File: src/rtl/serial_add_sub_ctrl_if.sv
// Request/response bundle for the bit-serial add/sub unit.
// The requester drives start/op/a/b; the unit returns busy/done and the registered result.
interface serial_add_sub_ctrl_if #(
  parameter int WIDTH = 32
);
  logic             start;
  logic             op;
  logic [WIDTH-1:0] a;
  logic [WIDTH-1:0] b;
  logic             busy;
  logic             done;
  logic [WIDTH-1:0] result;
  logic             c_out;
  logic             overflow;

  modport master (
    output start, op, a, b,
    input  busy, done, result, c_out, overflow
  );

  modport slave (
    input  start, op, a, b,
    output busy, done, result, c_out, overflow
  );
endinterface

File: src/rtl/serial_add_sub_ctrl.sv
// Bit-serial adder/subtracter: one full_adder stepped LSB first over WIDTH cycles.
// Subtract is a + ~b + 1, with the +1 supplied as the initial carry.
module full_adder (
  input  logic a_i,
  input  logic b_i,
  input  logic c_i,
  output logic s_o,
  output logic c_o
);
  assign s_o = a_i ^ b_i ^ c_i;
  assign c_o = (a_i & b_i) | (a_i & c_i) | (b_i & c_i);
endmodule

module serial_add_sub_ctrl #(
  parameter int WIDTH = 32
) (
  input logic                  clk,
  input logic                  rst,
  serial_add_sub_ctrl_if.slave bus
);
  localparam int CW = $clog2(WIDTH);
  localparam logic [CW-1:0] LAST = CW'(WIDTH - 1);

  typedef enum logic [1:0] {IDLE, RUN, DONE} state_e;

  state_e           state_q;
  logic [WIDTH-1:0] a_q;
  logic [WIDTH-1:0] b_q;
  logic [WIDTH-2:0] s_q;
  logic             carry_q;
  logic [CW-1:0]    cnt_q;
  logic             busy_q;
  logic             done_q;
  logic [WIDTH-1:0] result_q;
  logic             c_out_q;
  logic             ovf_q;

  logic             fa_sum;
  logic             fa_carry;
  logic [WIDTH-1:0] s_d;

  full_adder u_fa (
    .a_i (a_q[0]),
    .b_i (b_q[0]),
    .c_i (carry_q),
    .s_o (fa_sum),
    .c_o (fa_carry)
  );

  // Sum shift register including the bit produced this cycle.
  assign s_d = {fa_sum, s_q};

  always_ff @(posedge clk) begin
    if (rst) begin
      state_q  <= IDLE;
      a_q      <= '0;
      b_q      <= '0;
      s_q      <= '0;
      carry_q  <= 1'b0;
      cnt_q    <= '0;
      busy_q   <= 1'b0;
      done_q   <= 1'b0;
      result_q <= '0;
      c_out_q  <= 1'b0;
      ovf_q    <= 1'b0;
    end else begin
      done_q <= 1'b0;
      unique case (state_q)
        IDLE, DONE: begin
          if (bus.start) begin
            a_q     <= bus.a;
            b_q     <= bus.op ? ~bus.b : bus.b;
            carry_q <= bus.op;
            cnt_q   <= '0;
            busy_q  <= 1'b1;
            state_q <= RUN;
          end else begin
            state_q <= IDLE;
          end
        end
        RUN: begin
          a_q     <= a_q >> 1;
          b_q     <= b_q >> 1;
          s_q     <= s_d[WIDTH-1:1];
          carry_q <= fa_carry;
          if (cnt_q == LAST) begin
            // carry_q here is the carry into the MSB, so overflow is its XOR with the carry out.
            result_q <= s_d;
            c_out_q  <= fa_carry;
            ovf_q    <= carry_q ^ fa_carry;
            busy_q   <= 1'b0;
            done_q   <= 1'b1;
            state_q  <= DONE;
          end else begin
            cnt_q <= cnt_q + CW'(1);
          end
        end
        default: state_q <= IDLE;
      endcase
    end
  end

  assign bus.busy     = busy_q;
  assign bus.done     = done_q;
  assign bus.result   = result_q;
  assign bus.c_out    = c_out_q;
  assign bus.overflow = ovf_q;
endmodule

File: src/flat_wrapper.sv
// flat-port wrapper written by rule: the top's interface ports become plain ports
module serial_add_sub_ctrl_flat 
#(
  parameter int WIDTH = 32
)
  (clk, rst, bus_start, bus_op, bus_a, bus_b, bus_busy, bus_done, bus_result, bus_c_out, bus_overflow);
  serial_add_sub_ctrl_if #(.WIDTH(WIDTH)) bus_i ();
  input logic clk;
  input logic rst;
  input wire logic [$bits(bus_i.start)-1:0] bus_start;
  input wire logic [$bits(bus_i.op)-1:0] bus_op;
  input wire logic [$bits(bus_i.a)-1:0] bus_a;
  input wire logic [$bits(bus_i.b)-1:0] bus_b;
  output wire logic [$bits(bus_i.busy)-1:0] bus_busy;
  output wire logic [$bits(bus_i.done)-1:0] bus_done;
  output wire logic [$bits(bus_i.result)-1:0] bus_result;
  output wire logic [$bits(bus_i.c_out)-1:0] bus_c_out;
  output wire logic [$bits(bus_i.overflow)-1:0] bus_overflow;
  assign bus_i.start = bus_start;
  assign bus_i.op = bus_op;
  assign bus_i.a = bus_a;
  assign bus_i.b = bus_b;
  assign bus_busy = bus_i.busy;
  assign bus_done = bus_i.done;
  assign bus_result = bus_i.result;
  assign bus_c_out = bus_i.c_out;
  assign bus_overflow = bus_i.overflow;
  serial_add_sub_ctrl #(.WIDTH(WIDTH)) u_core (.clk(clk), .rst(rst), .bus(bus_i));
endmodule
File: config.mk
export PLATFORM = ihp-sg13g2
export DESIGN_NAME = serial_add_sub_ctrl_flat
export DESIGN_NICKNAME = d
export VERILOG_FILES = /design/src/rtl/serial_add_sub_ctrl_if.sv /design/src/rtl/serial_add_sub_ctrl.sv /design/src/flat_wrapper.sv
export SDC_FILE = /design/constraint.sdc
export NUM_CORES = 1
export LEC_CHECK = 0
export BUFFER_PORTS_ARGS = -buffer_cell sg13g2_buf_4
export CAP_MARGIN = 15
export CORE_ASPECT_RATIO = 0.6
export CORE_MARGIN = 25
export CORE_UTILIZATION = 60
export CTS_CLUSTER_SIZE = 5
export DETAILED_ROUTE_END_ITERATION = 7
export PLACE_DENSITY = 0.91
export SYNTH_ARGS = -nofsm -noshare
export SYNTH_HDL_FRONTEND = slang
export SYNTH_SLANG_ARGS = --single-unit
File: constraint.sdc
create_clock -name clk -period 2.14 [get_ports clk]
set_input_delay 0.321 -clock clk [delete_from_list [all_inputs] [get_ports clk]]
set_output_delay 0.321 -clock clk [all_outputs]
set_load 0.02 [all_outputs]
==> results.toml <==
[critical_path]
crit_type = "reg -> reg"
cp-start-kind = "flop"
path_buf_inv = 2
crit_family = "simple AND/OR/NAND/NOR gates"
cp.arrival_ns = 1.77
cp_max_fo = 8
cp.required_ns = 2.37
path_common_cell = "buf_1"
crit_chain = "nand3_1 -> nor3_2 -> buf_1 -> buf_1 -> nand2_1 -> a21oi_1"
critPathCaptureType = "flop"
cpPeakStageDelay_ns = 0.31
cp_slowest_cell = "nor3_2"

[power]
powerDensity_mw_per_mm2 = 460
vdd_drop_max_mv = 5.88
finalPower_w = 0.00725
p_leak_nw = 340

[cts]
htree_levels = 5
cts-root-buf = "buf_8"
clock-sinks = 139
path_clk_slew_ns = 0.03
clockBufferDepth = 3
clock_latency_ns = 0.37
postCtsSetupRepairBufs = 0
cts_tree = "built"
hold_buffers = 0
cts_made_buffers = 49
cts_resized = 0

[cells_and_area]
antenna_cells = 0
fin_nets = 1048
drive_gt1_share_pct = 18.5
syn2layout_area_growth_pct = 33.3
final_cells = 989

[route]
wl_metal3_um = 9660
wire_per_inst_um = 24.6
drtIter0Drc = 451
firstDrtPassIters = 5
wl_metal4_um = 1100
vias = 5715
wirelength_metal2_um = 13600
wl_um = 24400
viasPerCell = 5.78
drc = 0
ant_nets = 0

[status]
status = "finished, violations left"
violations = "fanout limit"

[floorplanning]
die_height_um = 159
core_area_mm2 = 0.0191
row_count = 28
dieArea_mm2 = 0.0367
io_pins = 104
taps = 0
start_util_pct = 61.9
die_w_um = 231

[sta]
period_needed_ns = 1.54
min_period_over_period_pct = 72.1
fmax_ghz = 0.648
max-slew-margin-rel_pct = 87.5
tns_ns = 0
final_max_slew_viol_count = 0
rsz0062_at_grt = "false"
fin_worst_skew_ns = 0.00731
finalHoldViolCount = 0
setup_viol = 0
setup_ws_ns = 0.597
fanout_violations = 1
worst_slew_pin_slew_ns = 0.314

[run]
maxCapViolCount = 0

[global_routing]
grt_pass1_wl_um = 39300
first_global_vias = 5731
grt-ovfl-total = 0
grt_max_degree = 17
grt_antenna_before_repair = 0
grt_usage_pct = 9.00

[synth]
seq_area_frac_synth_pct = 57.6
synth_warnings = 1
synth_area_mm2 = 0.0118
syn_inst = 668
avgSynthCellArea_um2 = 17.7
ys_ff_latch = 139
synth_cell_type_count = 26

[placed_design]
gp_congestion = 0.525
port_buffers = 103
dp.cells = 929
pre_cts_slack_ns = 0.514
hpwl_um = 18400

[min_path]
hold_path_class = "in -> reg"
path summary, 6_finish.rpt:
path,from,to,slack (ns),depth (start not counted)
setup / recovery,u_core.cnt_q[0],u_core.bus.result[4],0.60,6
hold / removal,bus_a[22],u_core.a_q[22],0.16,3
setup reg to reg,u_core.cnt_q[0],u_core.bus.result[4],0.60,6
hold reg to reg,u_core.bus.result[21],u_core.bus.result[21],0.30,2
cell usage in the layout (no fill, tap or decap):
cell / netlist / final
nand2_1: 175 / 175
dfrbpq_1: 139 / 139
tiehi: 1 / 139
a21oi_1: 127 / 127
buf_4: 1 / 103
buf_1: 29 / 77
a22oi_1: 68 / 68
buf_8: 7 / 33
xor2_1: 32 / 32
nand2_2: 18 / 18
buf_16: 3 / 16
inv_1: 4 / 15
nor2_1: 11 / 11
a21oi_2: 8 / 8
o21ai_1: 5 / 5
nand2b_1: 4 / 4
nor2b_1: 3 / 3
nor3_1: 3 / 3
buf_2: 20 / 3
nand3_1: 2 / 2
and2_1: 2 / 2
xnor2_1: 2 / 2
nor2_2: 1 / 1
nor3_2: 1 / 1
or3_1: 1 / 1
nand4_1: 1 / 1
logic make-up (layout without fill, tap and decap cells):
kind of cell / count (synthesis) / after routing / synth area share [%]
simple gates: 222 / 222 / 14.6
compound gates: 208 / 208 / 17.4
flops: 139 / 139 / 57.6
buf+inv: 64 / 247 / 6.17
xor+xnor: 34 / 34 / 4.18
other cells: 1 / 139 / 0.0614
metrics by stage:
stage / utilization, % / hold WS (ns) / cell area (um^2)
finish: 82.5 / 0.164 / 15800
global route: 82.5 / 0.143 / 15800
CTS: 82.5 / 0.140 / 15800
detailed placement: 74.3 / 0.294 / 14200
global placement: 74.3 / 0.285 / 14200
floorplan: - / 0.272 / 12800
synthesized netlist by cell type (all sizes together):
cell	n	area, um^2
nand2b	4	36.3
nor3	4	43.5
nand3	2	18.1
xnor2	2	29.0
buf	60	708
or3	1	12.7
a22oi	68	738
o21ai	5	45.4
a21oi	135	1270
tiehi	1	7.26
nor2b	3	27.2
nor2	12	90.7
nand2	193	1470
and2	2	18.1
inv	4	21.8
dfrbpq	139	6810
xor2	32	464
nand4	1	10.9
sequential cells by signal (all words and copies together), names as in the netlist:
signal               count
u_core.a_q              32
u_core.b_q              32
u_core.bus.result       32
u_core.s_q              31
u_core.cnt_q             5
u_core.state_q           2
u_core.bus.busy          1
u_core.bus.c_out         1
u_core.bus.done          1
u_core.bus.overflow      1
u_core.carry_q           1
worst min-delay path: cells and delay by family:
kind | cells | cell delay [ns]
AO/OA/AOI/OAI | 2 | 0.12
buffers and inverters | 1 | 0.06
power by group:
part	switching (W)	internal [W]
Sequential	0.0000380	0.00364
Clock	0.000959	0.00223
Combinational	0.000230	0.000156
final cells by class:
| class | instances | area, um^2 |
|---|---|---|
| repair buffers | 183 | 2080 |
| clock inverters | 11 | 59.9 |
| flip-flops and latches | 139 | 6810 |
| clock buffers | 49 | 1500 |
| multi-input cells | 464 | 4270 |
| fillers | 665 | 3350 |
| tie cells | 139 | 1010 |
| inverters | 4 | 21.8 |
layer usage:
| metal | track usage [%] | part of all wire (%) | vias to the layer above |
|---|---|---|---|
| Metal3 | 12.4 | 40 | 220 |
| Metal2 | 24.8 | 56 | 2608 |
| Metal5 | 0 | 0.16 | - |
| Metal4 | 0.140 | 4.5 | 4 |
| Metal1 | - | - | 2883 |
(Power assumes the default switching activity.)
